--- src/rtl/ps2_pkg.sv ---
// Shared constants and types for the PS/2 keypad decoder.
`timescale 1ns/1ps
package ps2_pkg;

    // Scan-code prefixes that modify the following code byte.
    localparam logic [7:0] PS2_BRK = 8'hF0;
    localparam logic [7:0] PS2_EXT = 8'hE0;

    // Default key mapping: key0=W, key1=A, key2=S, key3=D.
    localparam logic [31:0] PS2_DEFAULT_KEY_CODES = 32'h231B1C1D;

    // Receive frame position.
    typedef enum logic [1:0] {
        IDLE   = 2'd0,
        DATA   = 2'd1,
        PARITY = 2'd2,
        STOP   = 2'd3
    } frame_state_t;

    // True when the data byte plus its parity bit carry an odd number of ones.
    function automatic logic odd_parity_ok(input logic [7:0] data, input logic par);
        return ^{data, par};
    endfunction

endpackage

--- src/rtl/ps2_rx_frame.sv ---
// PS/2 frame receiver: input synchroniser, clock glitch filter, frame FSM
// and inter-edge timeout. Emits one byte_valid strobe per good frame and
// one err strobe per bad or aborted frame.
`timescale 1ns/1ps
module ps2_rx_frame
    import ps2_pkg::*;
#(
    parameter int SYNC_STAGES = 2,
    parameter int FILTER_LEN  = 8,
    parameter int TIMEOUT_CYC = 50000
) (
    input  logic       clk,
    input  logic       rst,
    input  logic       ps2_clk,
    input  logic       ps2_data,
    output logic [7:0] rx_byte,
    output logic       byte_valid,
    output logic       err
);

    localparam int CNT_W = (FILTER_LEN < 2) ? 1 : $clog2(FILTER_LEN + 1);
    localparam int TMO_W = $clog2(TIMEOUT_CYC + 1);

    logic [SYNC_STAGES-1:0] clk_sync_q, clk_sync_d;
    logic [SYNC_STAGES-1:0] data_sync_q, data_sync_d;
    logic [CNT_W-1:0]       filt_cnt_q, filt_cnt_d;
    logic                   filt_q, filt_d;
    logic                   fe_q, fe_d;

    frame_state_t           state_q, state_d;
    logic [2:0]             bit_cnt_q, bit_cnt_d;
    logic [7:0]             shift_q, shift_d;
    logic                   parity_q, parity_d;
    logic [TMO_W-1:0]       tmo_q, tmo_d;
    logic [7:0]             byte_q, byte_d;
    logic                   byte_valid_q, byte_valid_d;
    logic                   err_q, err_d;

    logic                   clk_s;
    logic                   din;

    assign clk_s = clk_sync_q[SYNC_STAGES-1];
    assign din   = data_sync_q[SYNC_STAGES-1];

    // Synchroniser shift and glitch filter: the filtered clock flips only
    // after FILTER_LEN consecutive samples disagree with it.
    always_comb begin
        clk_sync_d  = {clk_sync_q[SYNC_STAGES-2:0], ps2_clk};
        data_sync_d = {data_sync_q[SYNC_STAGES-2:0], ps2_data};
        filt_d      = filt_q;
        filt_cnt_d  = '0;
        if (clk_s != filt_q) begin
            if (filt_cnt_q == CNT_W'(FILTER_LEN - 1)) begin
                filt_d = clk_s;
            end else begin
                filt_cnt_d = filt_cnt_q + 1'b1;
            end
        end
        fe_d = filt_q & ~filt_d;
    end

    // Synchroniser and filter state; lines idle high.
    always_ff @(posedge clk or posedge rst) begin
        if (rst) begin
            clk_sync_q  <= '1;
            data_sync_q <= '1;
            filt_cnt_q  <= '0;
            filt_q      <= 1'b1;
            fe_q        <= 1'b0;
        end else begin
            clk_sync_q  <= clk_sync_d;
            data_sync_q <= data_sync_d;
            filt_cnt_q  <= filt_cnt_d;
            filt_q      <= filt_d;
            fe_q        <= fe_d;
        end
    end

    // Frame FSM next state, advancing on each filtered falling edge, with
    // the timeout overriding everything while a frame is in progress.
    always_comb begin
        state_d      = state_q;
        bit_cnt_d    = bit_cnt_q;
        shift_d      = shift_q;
        parity_d     = parity_q;
        tmo_d        = tmo_q;
        byte_d       = byte_q;
        byte_valid_d = 1'b0;
        err_d        = 1'b0;

        case (state_q)
            IDLE: begin
                tmo_d = '0;
                if (fe_q) begin
                    if (!din) begin
                        state_d   = DATA;
                        bit_cnt_d = 3'd0;
                    end else begin
                        err_d = 1'b1;
                    end
                end
            end
            DATA: begin
                if (fe_q) begin
                    shift_d   = {din, shift_q[7:1]};
                    bit_cnt_d = bit_cnt_q + 3'd1;
                    if (bit_cnt_q == 3'd7) begin
                        state_d = PARITY;
                    end
                end
            end
            PARITY: begin
                if (fe_q) begin
                    parity_d = din;
                    state_d  = STOP;
                end
            end
            STOP: begin
                if (fe_q) begin
                    if (!din || !odd_parity_ok(shift_q, parity_q)) begin
                        err_d = 1'b1;
                    end else begin
                        byte_d       = shift_q;
                        byte_valid_d = 1'b1;
                    end
                    state_d = IDLE;
                end
            end
            default: state_d = IDLE;
        endcase

        if (state_q != IDLE) begin
            if (fe_q) begin
                tmo_d = '0;
            end else if (tmo_q == TMO_W'(TIMEOUT_CYC - 1)) begin
                state_d = IDLE;
                err_d   = 1'b1;
                tmo_d   = '0;
            end else begin
                tmo_d = tmo_q + 1'b1;
            end
        end
    end

    // Frame FSM state and result registers.
    always_ff @(posedge clk or posedge rst) begin
        if (rst) begin
            state_q      <= IDLE;
            bit_cnt_q    <= 3'd0;
            shift_q      <= 8'h00;
            parity_q     <= 1'b0;
            tmo_q        <= '0;
            byte_q       <= 8'h00;
            byte_valid_q <= 1'b0;
            err_q        <= 1'b0;
        end else begin
            state_q      <= state_d;
            bit_cnt_q    <= bit_cnt_d;
            shift_q      <= shift_d;
            parity_q     <= parity_d;
            tmo_q        <= tmo_d;
            byte_q       <= byte_d;
            byte_valid_q <= byte_valid_d;
            err_q        <= err_d;
        end
    end

    assign rx_byte    = byte_q;
    assign byte_valid = byte_valid_q;
    assign err        = err_q;

endmodule

--- src/rtl/ps2_keypad_decoder.sv ---
// PS/2 keyboard front end: frame receiver, F0/E0 prefix decode, and a
// per-key held/make map for a configurable set of non-extended codes.
`timescale 1ns/1ps
module ps2_keypad_decoder
    import ps2_pkg::*;
#(
    parameter int                      SYNC_STAGES = 2,
    parameter int                      FILTER_LEN  = 8,
    parameter int                      TIMEOUT_CYC = 50000,
    parameter int                      NUM_KEYS    = 4,
    parameter logic [NUM_KEYS*8-1:0]   KEY_CODES   = PS2_DEFAULT_KEY_CODES
) (
    input  logic                clk,
    input  logic                rst,
    input  logic                ps2_clk,
    input  logic                ps2_data,
    output logic [NUM_KEYS-1:0] key_down,
    output logic [NUM_KEYS-1:0] key_make,
    output logic                scan_valid,
    output logic [7:0]          scan_code,
    output logic                scan_break,
    output logic                scan_ext,
    output logic                frame_err
);

    logic [7:0]          rx_byte;
    logic                rx_valid;
    logic                rx_err;
    logic [NUM_KEYS-1:0] key_hit;

    logic                brk_q, brk_d;
    logic                ext_q, ext_d;
    logic                scan_valid_q, scan_valid_d;
    logic [7:0]          scan_code_q, scan_code_d;
    logic                scan_break_q, scan_break_d;
    logic                scan_ext_q, scan_ext_d;
    logic                frame_err_q, frame_err_d;
    logic [NUM_KEYS-1:0] key_down_q, key_down_d;
    logic [NUM_KEYS-1:0] key_make_q, key_make_d;

    ps2_rx_frame #(
        .SYNC_STAGES (SYNC_STAGES),
        .FILTER_LEN  (FILTER_LEN),
        .TIMEOUT_CYC (TIMEOUT_CYC)
    ) u_rx (
        .clk        (clk),
        .rst        (rst),
        .ps2_clk    (ps2_clk),
        .ps2_data   (ps2_data),
        .rx_byte    (rx_byte),
        .byte_valid (rx_valid),
        .err        (rx_err)
    );

    // Each key compares the received byte against its own code, so keys
    // sharing a code all respond.
    generate
        for (genvar gi = 0; gi < NUM_KEYS; gi++) begin : g_key_hit
            assign key_hit[gi] = (rx_byte == KEY_CODES[8*gi +: 8]);
        end
    endgenerate

    // Prefix tracking, scan-code output and key map update.
    always_comb begin
        brk_d        = brk_q;
        ext_d        = ext_q;
        scan_valid_d = 1'b0;
        scan_code_d  = scan_code_q;
        scan_break_d = scan_break_q;
        scan_ext_d   = scan_ext_q;
        frame_err_d  = rx_err;
        key_down_d   = key_down_q;
        key_make_d   = '0;

        if (rx_err) begin
            brk_d = 1'b0;
            ext_d = 1'b0;
        end else if (rx_valid) begin
            if (rx_byte == PS2_EXT) begin
                ext_d = 1'b1;
            end else if (rx_byte == PS2_BRK) begin
                brk_d = 1'b1;
            end else begin
                scan_valid_d = 1'b1;
                scan_code_d  = rx_byte;
                scan_break_d = brk_q;
                scan_ext_d   = ext_q;
                brk_d        = 1'b0;
                ext_d        = 1'b0;
                if (!ext_q) begin
                    for (int i = 0; i < NUM_KEYS; i++) begin
                        if (key_hit[i]) begin
                            if (brk_q) begin
                                key_down_d[i] = 1'b0;
                            end else begin
                                key_down_d[i] = 1'b1;
                                key_make_d[i] = ~key_down_q[i];
                            end
                        end
                    end
                end
            end
        end
    end

    // Decoder output and prefix registers.
    always_ff @(posedge clk or posedge rst) begin
        if (rst) begin
            brk_q        <= 1'b0;
            ext_q        <= 1'b0;
            scan_valid_q <= 1'b0;
            scan_code_q  <= 8'h00;
            scan_break_q <= 1'b0;
            scan_ext_q   <= 1'b0;
            frame_err_q  <= 1'b0;
            key_down_q   <= '0;
            key_make_q   <= '0;
        end else begin
            brk_q        <= brk_d;
            ext_q        <= ext_d;
            scan_valid_q <= scan_valid_d;
            scan_code_q  <= scan_code_d;
            scan_break_q <= scan_break_d;
            scan_ext_q   <= scan_ext_d;
            frame_err_q  <= frame_err_d;
            key_down_q   <= key_down_d;
            key_make_q   <= key_make_d;
        end
    end

    assign key_down   = key_down_q;
    assign key_make   = key_make_q;
    assign scan_valid = scan_valid_q;
    assign scan_code  = scan_code_q;
    assign scan_break = scan_break_q;
    assign scan_ext   = scan_ext_q;
    assign frame_err  = frame_err_q;

endmodule

--- config.mk ---
export PLATFORM = asap7
export DESIGN_NAME = ps2_keypad_decoder
export DESIGN_NICKNAME = d
export VERILOG_FILES = /design/src/rtl/ps2_pkg.sv /design/src/rtl/ps2_rx_frame.sv /design/src/rtl/ps2_keypad_decoder.sv
export SDC_FILE = /design/constraint.sdc
export NUM_CORES = 1
export LEC_CHECK = 0
export BUFFER_PORTS_ARGS = -buffer_cell BUFx4_ASAP7_75t_R
export CORE_ASPECT_RATIO = 1.25
export CORE_MARGIN = 0.75
export CORE_UTILIZATION = 45
export CORNER = WC
export DETAILED_ROUTE_END_ITERATION = 12
export HOLD_SLACK_MARGIN = 8.0
export PLACE_DENSITY_LB_ADDON = 0.05
export SLEW_MARGIN = 0
export SYNTH_ARGS = -nofsm -noshare
export SYNTH_HDL_FRONTEND = slang
export SYNTH_SLANG_ARGS = --single-unit
--- constraint.sdc ---
# times in ps, capacitances in fF
create_clock -name clk -period 880 [get_ports clk]
set_clock_uncertainty 20 [all_clocks]
set_input_delay 176 -clock clk [delete_from_list [all_inputs] [get_ports clk]]
set_output_delay 176 -clock clk [all_outputs]
set_load 5 [all_outputs]
# Word level (Yosys, flattened, before mapping)
# Cells that the tools add are included.
# classes
addsub,3
n_eq_ne,18
muxes,59
bitwise,11
n_reduce_logical,20
# ops
op,count
$mux W16,4
$mux W1,33
$mux W4,7
$eq A8 B5 Y1 const B,3
$reduce_and A6 Y1,4
$mux W2,9
$add A16 B1 Y16 const B,1
$eq A16 B16 Y1 const B,1
$eq A8 B8 Y1 const B,2
$not A1 Y1,10
$mux W3,3
$reduce_xor A9 Y1,1
$eq A8 B6 Y1 const B,1
$pmux W2 S4,1
$reduce_and A2 Y1,4
$reduce_and A4 Y1,2
$reduce_bool A2 Y1,4
$ne A2 B1 Y1 const B,3
$pmux W3 S2,1
$add A4 B1 Y4 const B,1
$eq A2 B2 Y1 const B,2
$eq A4 B3 Y1 const B,1
$add A3 B1 Y3 const B,1
$eq A3 B3 Y1 const B,1
10 further kinds,11
# totals
regBits,72
inputBits,4
out_inout_bits,20
elab_cells,136

# Logic depth before layout (Yosys ltp)
# Gate-level depths: netlist (run 1).
# logic_depth
ltp_word,9
mapped_depth,7
depth_no_buf,6

# Modules after synthesis
# Synthesis (run 1) repeated with hierarchy kept, for this count alone.
# hier_totals
cells_unflattened,334
hier_area_um2,50.184
# modules_own_cells
mod,n_inst,cells_per_inst,area_per_inst_um2,seq_area_each_um2
ps2_rx_frame,1,218,34.773,18.954
ps2_keypad_decoder,1,116,15.411,8.340

# Worst setup path before layout (run 1)
# Ideal clock, no wire load.
# synth_timing
kind,reg-to-reg
from,register u_rx.tmo_q[0]
to,register u_rx.tmo_q[13]
setup_ps,33.9
t_arrival_ps,494.7
t_required_ps,826.1
slack_ps,331.3
stages_incl_launch_ff,7
path_buffers,0
period_less_slack_ps,548.7
path_cell_list,DFFASRHQNx1 -> OR5x1 -> OR4x1 -> OR5x1 -> OR2x2 -> XOR2x2 -> AND2x2
# synth_via
elab_chain_cells,4
elab_cells_between_ends,5
classes_between,1 x add/sub; 1 x eq/ne; 3 x mux
# synth_rtl
item,line_no,rtl
start: declaration,ps2_rx_frame.sv:34,"logic [TMO_W-1:0] tmo_q, tmo_d;"
start signal: assignment,ps2_rx_frame.sv:161,tmo_q <= tmo_d;
$add A16 B1 Y16 or $eq A16 B16 Y1 (tied branches),"ps2_rx_frame.sv:140, ps2_rx_frame.sv:135",
$mux W16 (*),ps2_rx_frame.sv:135,end else if (tmo_q == TMO_W'(TIMEOUT_CYC - 1)) begin
$mux W16 (*),ps2_rx_frame.sv:133,if (fe_q) begin
$mux W16 (*),ps2_rx_frame.sv:132,if (state_q != IDLE) begin
net u_rx.tmo_d[13],ps2_rx_frame.sv:34,
# Mark *: on every way through the listed nets, which the timed path passes. The rest lies on a longest branch.
# A chain may end at the register's enable or synchronous reset.

# Final worst setup path (run 1)
# Ends and elaborated chain as after synthesis.

==> results of run 1 <==
routing by layer:
| layer | vias up | track usage | wire length (µm) |
|---|---|---|---|
| M1 | 1151 | - | - |
| M2 | 1662 | 0.139 | 266 |
| M3 | 62 | 0.147 | 400 |
| M4 | 22 | 0.0183 | 25 |
| M5 | 0 | 0.0271 | 20 |
| M6 | 0 | 0 | 0 |
| M7 | - | 0 | 0 |
critical path, cell delays in order (launching register included):
cell and delay [ps]:
DFFASRHQNx1 121, OR5x1 94, OR4x1 85, OR5x1 96
OR2x2 51, XOR2x2 51, AND2x2 28
registers in the layout, summed over array words and instances, names as in the netlist, 2 cells and up:
name,count
key_down,4
key_make,4
scan_code,8
u_rx.bit_cnt_q,3
u_rx.clk_sync_q,2
u_rx.data_sync_q,2
u_rx.filt_cnt_q,4
u_rx.rx_byte,8
u_rx.shift_q,8
u_rx.state_q,2
u_rx.tmo_q,16
cell usage after synthesis:
| master | number |
|---|---|
| AND2x2 | 16 |
| AND3x1 | 22 |
| AND4x1 | 19 |
| AND5x1 | 4 |
| AO211x2 | 1 |
| AO21x1 | 6 |
| AO22x1 | 1 |
| AO32x1 | 1 |
| AOI211x1 | 1 |
| AOI21x1 | 18 |
| BUFx2 | 11 |
| DFFASRHQNx1 | 72 |
| INVx1 | 43 |
| NAND2x1 | 31 |
| NAND3x1 | 1 |
| NOR2x1 | 6 |
| NOR3x1 | 1 |
| OA21x2 | 18 |
| OAI21x1 | 4 |
| OAI22x1 | 1 |
| OR2x2 | 6 |
| OR3x1 | 9 |
| OR4x1 | 2 |
| OR5x1 | 3 |
| TIEHIx1 | 1 |
| XNOR2x1 | 1 |
| XNOR2x2 | 7 |
| XOR2x2 | 5 |
logic make-up after synthesis:
group | count (synthesis)
simple gates | 120
flops | 72
buf+inv | 54
xor+xnor | 13
other cells | 1
compound gates | 51
area by class of cell:
class	count	area, µm²
inverters	43	1.91
tie cells	72	3.15
clock inverters	1	0.0729
well taps	84	2.45
fillers	564	47.3
repair buffers	24	2.42
clock buffers	14	1.78
flip-flops and latches	72	27.3
multi-input cells	184	19.0
worst min path at each step:
| stage | start | end | slack (ps) | depth (start not counted) |
|---|---|---|---|---|
| after global placement | u_rx.data_sync_q[0]$_DFF_PP1_ | u_rx.data_sync_q[1]$_DFF_PP1_ | 48 | 1 |
| after CTS | u_rx.data_sync_q[0]$_DFF_PP1_ | u_rx.data_sync_q[1]$_DFF_PP1_ | 49 | 1 |
| after floorplan | u_rx.clk_sync_q[0]$_DFF_PP1_ | u_rx.clk_sync_q[1]$_DFF_PP1_ | 47 | 1 |
| after detailed placement | u_rx.data_sync_q[0]$_DFF_PP1_ | u_rx.data_sync_q[1]$_DFF_PP1_ | 49 | 1 |
| final | u_rx.data_sync_q[0]$_DFF_PP1_ | u_rx.data_sync_q[1]$_DFF_PP1_ | 48 | 1 |
| after global routing | u_rx.clk_sync_q[0]$_DFF_PP1_ | u_rx.clk_sync_q[1]$_DFF_PP1_ | 52 | 1 |
power groups by stage:
stage	clock network, mW	logic, mW	registers, mW
finish	0.0542	0.00947	0.0480
CTS	0.0551	0.00946	0.0480
floorplan	0	0.00862	0.0489
global placement	0	0.00935	0.0492
global route	0.0576	0.0102	0.0481
detailed placement	0	0.00949	0.0492
==> results by group, run 1 <==
Clock tree
  – Postcts setup bufs: 0
  – Bufs on Longest Clock Path: 2
  – TritonCTS clock tree: built
  – Clock Latency Late Sink: between 90 and 100 ps
  – Clock tree root buffer cell: BUFx4
  – Clock Pin Slew Worst Setup and Hold Paths: 33 ps
  – Inserted Clock Buffers: 9
  – CTS H-Tree Depth: 3
  – Clock sink total: 72
  – Resized Gates After CTS: 0
  – CTS Hold Bufs: 0

Timing
  – Final hold vios: 0
  – Slew @ Worst Pin: 205 ps
  – Setup TNS: 0 ps
  – Slew HR: 0.361
  – Final min period: about 570 ps
  – Unrepaired setup endpoints after global routing: false
  – Final setup margin: a little over 300 ps
  – Fin crit share: 0.653
  – Max-slew violation count: 0
  – Endpoints failing setup: 0
  – Fmax: 1.74 GHz
  – Final hold slack: a little under 50 ps

Placement
  – Dpl hpwl: 531 µm
  – DP Cell Count: ~480
  – Cell area after placement: 56.2 µm²
  – DP Worst Slack: roughly 310 ps
  – Final GP Congestion: between 0.5 and 0.6
  – I/O Buffers: 23

Setup path
  – WP data required: between 900 and 1000 ps
  – Arrival time at the worst endpoint: between 600 and 700 ps
  – R2R cell count: 6
  – R2R setup slack: between 300 and 400 ps
  – Worst r2r src: u_rx.tmo_q[0]$_DFF_PP0_
  – Startpoint Class: register
  – CP endpoint kind: register
  – Critical path peak fanout: 5
  – Reg-to-reg endpoint: u_rx.tmo_q[13]$_DFF_PP0_
  – Setup crit start: u_rx.tmo_q[0]$_DFF_PP0_
  – Crit Path Class: register to register
  – End of the critical path: u_rx.tmo_q[13]$_DFF_PP0_

Floorplan
  – Initial cell density of the core: 0.465
  – Core ar.: 105 µm²
  – FP Rows: between 40 and 50
  – Total Die Area: 143 µm²
  – Die W: about 11 µm
  – I/O pin cnt: 24
  – Die Ht: between 10 and 15 µm

Global route
  – Aggregate global routing overflow: 0
  – GR Util All Layers: 0.0680
  – First-pass GRT wire length: roughly 1.3 mm
  – Vias in the first global route: approximately 2900
  – Largest net degree at the start of global routing: 46

Layout
  – Ant. Diodes: 0
  – Fin cells: about 500
  – Final nets: about 400
  – P&R area growth vs syn: 18.5%
  – Fin util: 0.551
  – Commonest non-fill, non-tap cells in the layout: DFFASRHQNx1 (72), TIEHIx1 (72), INVx1 (42)
  – Final Instance Area: about 58 µm²
  – Layout cell share with drive strength beyond 1: 0.227

Pwr
  – Fraction of power spent switching nets: 0.287
  – Tot Pwr: around 110 µW
  – Clock group share of total power: 0.485
  – Logic pwr share: 0.085
  – Sequential Power Share: 0.430
  – VDD IR max: ~0.93 mV
  – Internal power: between 70 and 80 µW
  – Psw: approximately 32 µW
  – Leak: 635 nW
  – PD cells: just under 2000 mW/mm²

Routing
  – Total Wirelength: approximately 710 µm
  – Routed Antenna Nets: 0
  – DRC errors left: 0
  – Initial DRC Count: 56
  – Vias per std cell: 5.86
  – Via count: ~2900
  – DR WL/cell: between 1 and 1.5 µm
  – Initial DRT Pass Iterations: 2

Logic synthesis
  – Post-synthesis simple-gate area fraction: 0.228
  – Post-synth top area cell: DFFASRHQNx1
  – Sequential share of the synthesized area: 0.557
  – Mapped Cells: ~310
  – Yosys cell types: 28
  – Dominant cells by area after synthesis: DFFASRHQNx1 (56%), NAND2x1 (5.5%), AOI21x1 (4.3%), AND4x1 (4.0%), AND3x1 (3.9%)
  – Adder-cell share of the synthesized area: 0
  – Yosys reg bits: slightly above 70
  – Cell Area, Synth: about 50 µm²
  – Compound-Gate Fraction of Synth Area: 0.117
  – Avg Cell Area, Syn: 0.158 µm²
  – XOR/XNOR Fraction of Synth Area: 0.0428
  – Combinational family with the most area after synthesis: simple AND/OR/NAND/NOR gates
  – Yosys top cell area share: 0.557
  – Synthesis Warnings: 1

Worst hold path
  – Hold Crit Class: register to register

Flow run
  – Max Cap Violations: 0

Outcome
  – Status: finished clean
(Power assumes the default switching activity.)
==> run 2: changes to the inputs <==
==> constraint.sdc (replaced) <==
# times in ps, capacitances in fF
create_clock -name clk -period 470 [get_ports clk]
set_clock_uncertainty 20 [all_clocks]
set_input_delay 94 -clock clk [delete_from_list [all_inputs] [get_ports clk]]
set_output_delay 94 -clock clk [all_outputs]
set_load 5 [all_outputs]
==> run 2 against run 1 <==
  * The run now ends with negative setup slack unresolved
  * First-iteration DRC count unchanged
  * Sequential power increased by 86%
  * Combinational power increased by 94%
  * Non-clock buffer count increased by 27
  * Sequential share of layout area decreased by 1.8 points
  * Worst hold slack got worse by 30 ps
  * Global-route usage decreased by 0.062 points
  * Design area increased by 4.0%
  * Power increased by 90%
  * Critical endpoint unchanged
  * Largest cell class unchanged
  * Highest routed layer unchanged
==> results by group, run 2 (same netlist as run 1, synthesis figures left out) <==
Outcome
  – Status: finished, violations left
  – Violated checks: negative setup slack

Routing
  – Initial DRC Count: 56
  – DRC errors left: 0
  – Vias per std cell: around 5.7
  – DR WL/cell: around 1.4 µm
  – Total Wirelength: between 700 and 800 µm
  – Initial DRT Pass Iterations: 2
  – Routed Antenna Nets: 0
  – Via count: between 2000 and 3000

Placement
  – Final GP Congestion: approximately 0.53
  – I/O Buffers: 23
  – Dpl hpwl: 550 µm
  – DP Cell Count: slightly above 500
  – DP Worst Slack: -22.4 ps

Floorplan
  – I/O pin cnt: 24
  – Die Ht: 13.2 µm
  – Total Die Area: 143 µm²
  – Initial cell density of the core: 0.465
  – Die W: 10.8 µm
  – FP Rows: between 40 and 50
  – Core ar.: approximately 110 µm²

Clock tree
  – CTS H-Tree Depth: 3
  – Clock tree root buffer cell: BUFx4
  – Clock Pin Slew Worst Setup and Hold Paths: 33 ps
  – Bufs on Longest Clock Path: 2
  – Inserted Clock Buffers: 9
  – TritonCTS clock tree: built
  – Postcts setup bufs: 0
  – Clock sink total: slightly above 70
  – Clock Latency Late Sink: approximately 91 ps

Pwr
  – VDD IR max: 1.81 mV
  – Logic pwr share: 0.087
  – Leak: roughly 680 nW
  – Internal power: about 150 µW
  – Clock group share of total power: 0.492
  – PD cells: roughly 3500 mW/mm²
  – Sequential Power Share: 0.421
  – Psw: ~60 µW
  – Fraction of power spent switching nets: 0.285

Timing
  – Final min period: between 400 and 500 ps
  – Slew @ Worst Pin: 176 ps
  – Final hold vios: 0
  – Fmax: slightly above 2 GHz
  – Final setup margin: -15.8 ps
  – Endpoints failing setup: 3
  – Slew HR: 0.449
  – Fin crit share: 1.03
  – Unrepaired setup endpoints after global routing: true
  – Max-slew violation count: 0
  – Final hold slack: 18.0 ps

Layout
  – Max FFs per register: 16
  – P&R area growth vs syn: 23.2%
  – Reg with most FFs: u_rx.tmo_q
  – Fin cells: 522
  – Ant. Diodes: 0
  – Commonest non-fill, non-tap cells in the layout: DFFASRHQNx1 (72), TIEHIx1 (72), INVx1 (42)
  – Layout cell share with drive strength beyond 1: 0.279
  – Final nets: 437
  – Layout filler cell count: roughly 590

Setup path
  – Critical path peak fanout: 3
  – CP endpoint kind: register
  – Startpoint Class: register
  – WP data required: 512 ps
  – Arrival time at the worst endpoint: about 530 ps
  – Crit Path Class: register to register

Global route
  – Largest net degree at the start of global routing: 34
  – Aggregate global routing overflow: 0
  – Vias in the first global route: 2859
  – GR Util All Layers: 0.0674
  – First-pass GRT wire length: roughly 1.3 mm

Flow run
  – Max Cap Violations: 0

Worst hold path
  – Hold Crit Class: input port to register
[run 2: path summary, 6_finish.rpt]
kind                            cells past startpoint                     startpoint                       endpoint  slack, ps
worst max-delay path                                6        u_rx.tmo_q[1]$_DFF_PP0_       u_rx.tmo_q[13]$_DFF_PP0_        -16
max in group asynchronous                           3                            rst          key_make[2]$_DFF_PP0_        275
worst max register to register                      6        u_rx.tmo_q[1]$_DFF_PP0_       u_rx.tmo_q[13]$_DFF_PP0_        -16
worst min-delay path                                2                       ps2_data  u_rx.data_sync_q[0]$_DFF_PP1_         18
worst min register to register                      1  u_rx.data_sync_q[0]$_DFF_PP1_  u_rx.data_sync_q[1]$_DFF_PP1_         49
min in group asynchronous                           2                            rst           scan_valid$_DFF_PP0_         27
[run 2: through the flow]
stage | setup TNS, ps | instance area, µm² | util | power (mW)
after floorplan | -249 | 52.1 | - | 0.107
after global placement | -33.2 | 58.1 | 0.552 | 0.110
after detailed placement | -50.1 | 58.1 | 0.552 | 0.110
after CTS | -34.7 | 60.3 | 0.572 | 0.214
after global routing | -173 | 60.4 | 0.573 | 0.219
final | -30.0 | 60.4 | 0.573 | 0.212
[run 2: area by class of cell]
type                    instances  area, µm²  share of cell area
well taps                      84       2.45              0.0406
clock inverters                 1     0.0729             0.00121
repair buffers                 51       4.51              0.0746
inverters                      43       1.91              0.0316
tie cells                      72       3.15              0.0521
multi-input cells             184       19.1               0.317
clock buffers                  15       1.90              0.0314
flip-flops and latches         72       27.3               0.452
[run 2: repair_timing]
action / CTS / global route
endpoints found under the hold margin: 2 / 0
endpoints found under the setup margin: 4 / 24
gates resized for setup: 0 / 1
pin swaps: 3 / 1
hold buffers: 2 / 0
[run 2: worst max-delay path, stage by stage (launching register included)]
cell         delay (ps)
DFFASRHQNx1          97
OR5x1                82
OR4x1                60
OR5x1                72
OR2x2                47
XOR2x2               50
AND2x2               28
[run 2: per-layer routing]
metal	routed length, µm	vias up	track usage
M1	-	1204	-
M4	37	18	0.0219
M6	0	0	0
M3	380	89	0.141
M7	0	-	0
M5	17	0	0.0245
M2	284	1682	0.142
[run 2: power by group through the flow]
stage / clock (mW) / sequential, mW / combinational, mW
after floorplan: 0 / 0.0914 / 0.0158
after global placement: 0 / 0.0919 / 0.0180
after detailed placement: 0 / 0.0920 / 0.0181
after CTS: 0.106 / 0.0895 / 0.0184
after global routing: 0.110 / 0.0897 / 0.0200
final: 0.104 / 0.0895 / 0.0184
==> run 3: changes to the inputs <==
--- a/config.mk
+++ b/config.mk
@@ -6,9 +6,11 @@
 export NUM_CORES = 1
 export LEC_CHECK = 0
 export BUFFER_PORTS_ARGS = -buffer_cell BUFx4_ASAP7_75t_R
+export CELL_PAD_IN_SITES_DETAIL_PLACEMENT = 2
+export CELL_PAD_IN_SITES_GLOBAL_PLACEMENT = 2
 export CORE_ASPECT_RATIO = 1.25
 export CORE_MARGIN = 0.75
-export CORE_UTILIZATION = 45
+export CORE_UTILIZATION = 38
 export CORNER = WC
 export DETAILED_ROUTE_END_ITERATION = 12
 export HOLD_SLACK_MARGIN = 8.0
==> run 3 against run 2 <==
  * The run still ends with negative setup slack unresolved
  * Worst hold slack improved by 0.39 ps
  * Sequential power about the same
  * Power shrank 5.4%
  * Count of clock-buffer cells in the layout fell by 1
  * Design area rose by 2.1%
  * Via count grew 4.7%
  * Fmax is 2.3% lower
  * Sequential share of layout area decreased by 0.91 points
  * Cell count increased by 4.2%
  * Critical path depth is the same
  * Combinational power increased by 5%
  * Critical path type unchanged
==> results by group, run 3 (same netlist as run 1, synthesis figures left out) <==
Routing
  – Vias per std cell: approximately 5.8
  – M3 wire len: about 560 µm
  – DR WL/cell: 1.70 µm
  – Initial DRC Count: between 50 and 60
  – Total Wirelength: about 900 µm
  – Uppermost layer routed: M5
  – Initial DRT Pass Iterations: 4
  – M4 Wirelength: between 30 and 40 µm
  – DRC errors left: 0
  – Via count: approximately 3100
  – Routed Antenna Nets: 0
  – Wl on M2: between 300 and 400 µm

Floorplan
  – I/O pin cnt: 24
  – Total Die Area: around 170 µm²
  – FP Rows: 46
  – Die Ht: about 14 µm
  – Core ar.: 125 µm²
  – Die W: approximately 12 µm
  – Initial cell density of the core: 0.391

Setup path
  – R2R setup slack: -27 ps
  – Arrival time at the worst endpoint: ~540 ps
  – Crit Path Class: register to register
  – CP endpoint kind: register
  – Worst r2r src: u_rx.tmo_q[2]$_DFF_PP0_
  – End of the critical path: u_rx.tmo_q[15]$_DFF_PP0_
  – R2R cell count: 6
  – WP data required: 512 ps
  – CP peak stage delay: approximately 99 ps
  – Startpoint Class: register
  – Reg-to-reg endpoint: u_rx.tmo_q[15]$_DFF_PP0_
  – Critical path peak fanout: 3
  – Setup crit start: u_rx.tmo_q[2]$_DFF_PP0_
  – Cell Chain, Critical Path: OR5x1 > OR4x1 > OR5x1 > OR4x1 > XNOR2x1 > AND2x2
  – Critical path's slowest cell: DFFASRHQNx1

Global route
  – Aggregate global routing overflow: 0
  – Largest net degree at the start of global routing: 27
  – First-pass GRT wire length: between 1.5 and 2 mm
  – Vias in the first global route: around 3300
  – GR Util All Layers: 0.0739

Worst hold path
  – Hold Crit Class: input port to register

Placement
  – Final GP Congestion: ~0.55
  – I/O Buffers: 23
  – Dpl hpwl: 712 µm

Pwr
  – Leak: between 700 and 800 nW
  – PD cells: 3260 mW/mm²
  – VDD IR max: ~1.0 mV

Timing
  – Slew HR: 0.571
  – Fmax: just over 2 GHz
  – Final setup margin: -27.4 ps
  – Final min period: around 500 ps
  – Unrepaired setup endpoints after global routing: true
  – Fin crit share: 1.06
  – Endpoints failing setup: 5
  – Final hold vios: 0
  – Slew @ Worst Pin: approximately 140 ps
  – Final hold slack: 18.4 ps
  – Max-slew violation count: 0

Layout
  – Fin util: 0.491
  – Final nets: 453
  – Max FFs per register: 16
  – Layout cell share with drive strength beyond 1: 0.301
  – Ant. Diodes: 0
  – P&R area growth vs syn: 25.8%
  – Layout filler cell count: around 810
  – Commonest non-fill, non-tap cells in the layout: DFFASRHQNx1 (72), TIEHIx1 (72), INVx1 (42)
  – Reg with most FFs: u_rx.tmo_q

Clock tree
  – Bufs on Longest Clock Path: 2
  – Clock tree root buffer cell: BUFx4
  – TritonCTS clock tree: built
  – Inserted Clock Buffers: 9
  – Clock sink total: a little over 70
  – Clock Latency Late Sink: between 90 and 100 ps
  – CTS H-Tree Depth: 3
  – Clock Pin Slew Worst Setup and Hold Paths: between 30 and 40 ps

Flow run
  – Max Cap Violations: 0

Outcome
  – Status: finished, violations left
  – Violated checks: negative setup slack
run 3: cell types whose count changed in the layout (fill, tap and decap cells not counted):
cell | before | now
BUFx10 | 1 | 0
BUFx2 | 27 | 35
BUFx3 | 0 | 8
BUFx5 | 1 | 0
BUFx6f | 1 | 3
BUFx8 | 4 | 3
INVx3 | 2 | 1
run 3: worst max-delay path: cells and delay by family (launching register included):
kind / cells / cell delay [ps]
and+or+nand+nor: 5 / 328
DFF: 1 / 99
xor gates and xnor gates: 1 / 21
run 3: per-layer routing:
layer / GRT usage / vias up
M6: 0 / 0
M1: - / 1233
M2: 0.128 / 1798
M4: 0.0201 / 20
M5: 0.0251 / 0
M3: 0.182 / 83
M7: 0 / -
run 3: cell type report:
type / count / area, µm² / area share
Tie cell: 72 / 3.15 / 0.0511
Clock buffer: 14 / 1.59 / 0.0258
Multi-Input combinational cell: 184 / 19.1 / 0.310
Tap cell: 92 / 2.68 / 0.0435
Timing Repair Buffer: 67 / 5.89 / 0.0956
Inverter: 43 / 1.91 / 0.0310
Sequential cell: 72 / 27.3 / 0.443
run 3: where the power goes:
group          total [mW]  switching, mW  internal, mW
combinational      0.0193         0.0106       0.00820
sequential         0.0897        0.00457        0.0850
clock              0.0919         0.0450        0.0468
run 3: worst min-delay path by stage:
stage / start / to / cells after the start
5_1_grt: ps2_data / u_rx.data_sync_q[0]$_DFF_PP1_ / 2
6_report: ps2_data / u_rx.data_sync_q[0]$_DFF_PP1_ / 2
2_1_floorplan: u_rx.clk_sync_q[0]$_DFF_PP1_ / u_rx.clk_sync_q[1]$_DFF_PP1_ / 1
3_5_place_dp: u_rx.clk_sync_q[0]$_DFF_PP1_ / u_rx.clk_sync_q[1]$_DFF_PP1_ / 1
3_3_place_gp: u_rx.clk_sync_q[0]$_DFF_PP1_ / u_rx.clk_sync_q[1]$_DFF_PP1_ / 1
4_1_cts: ps2_data / u_rx.data_sync_q[0]$_DFF_PP1_ / 2
run 3: per-stage QoR:
stage | std cells | area, µm² | setup slack, ps | total power, mW | setup TNS (ps)
final | 544 | 61.6 | -27.4 | 0.201 | -87.5
after global routing | 544 | 61.6 | -37.5 | 0.209 | -148
after CTS | 544 | 61.6 | -36.1 | 0.203 | -187
after detailed placement | 523 | 59.3 | -31.5 | 0.111 | -133
after global placement | 523 | 59.3 | -21.5 | 0.110 | -65.8
after floorplan | 382 | 52.1 | -76.7 | 0.107 | -249
run 3: repair_timing:
action,4_1_cts,5_1_grt
setup buffers,6,2
endpoints found under the setup margin,16,8
hold buffers,2,0
endpoints found under the hold margin,2,0
pin swaps,6,11
resized for setup,6,3
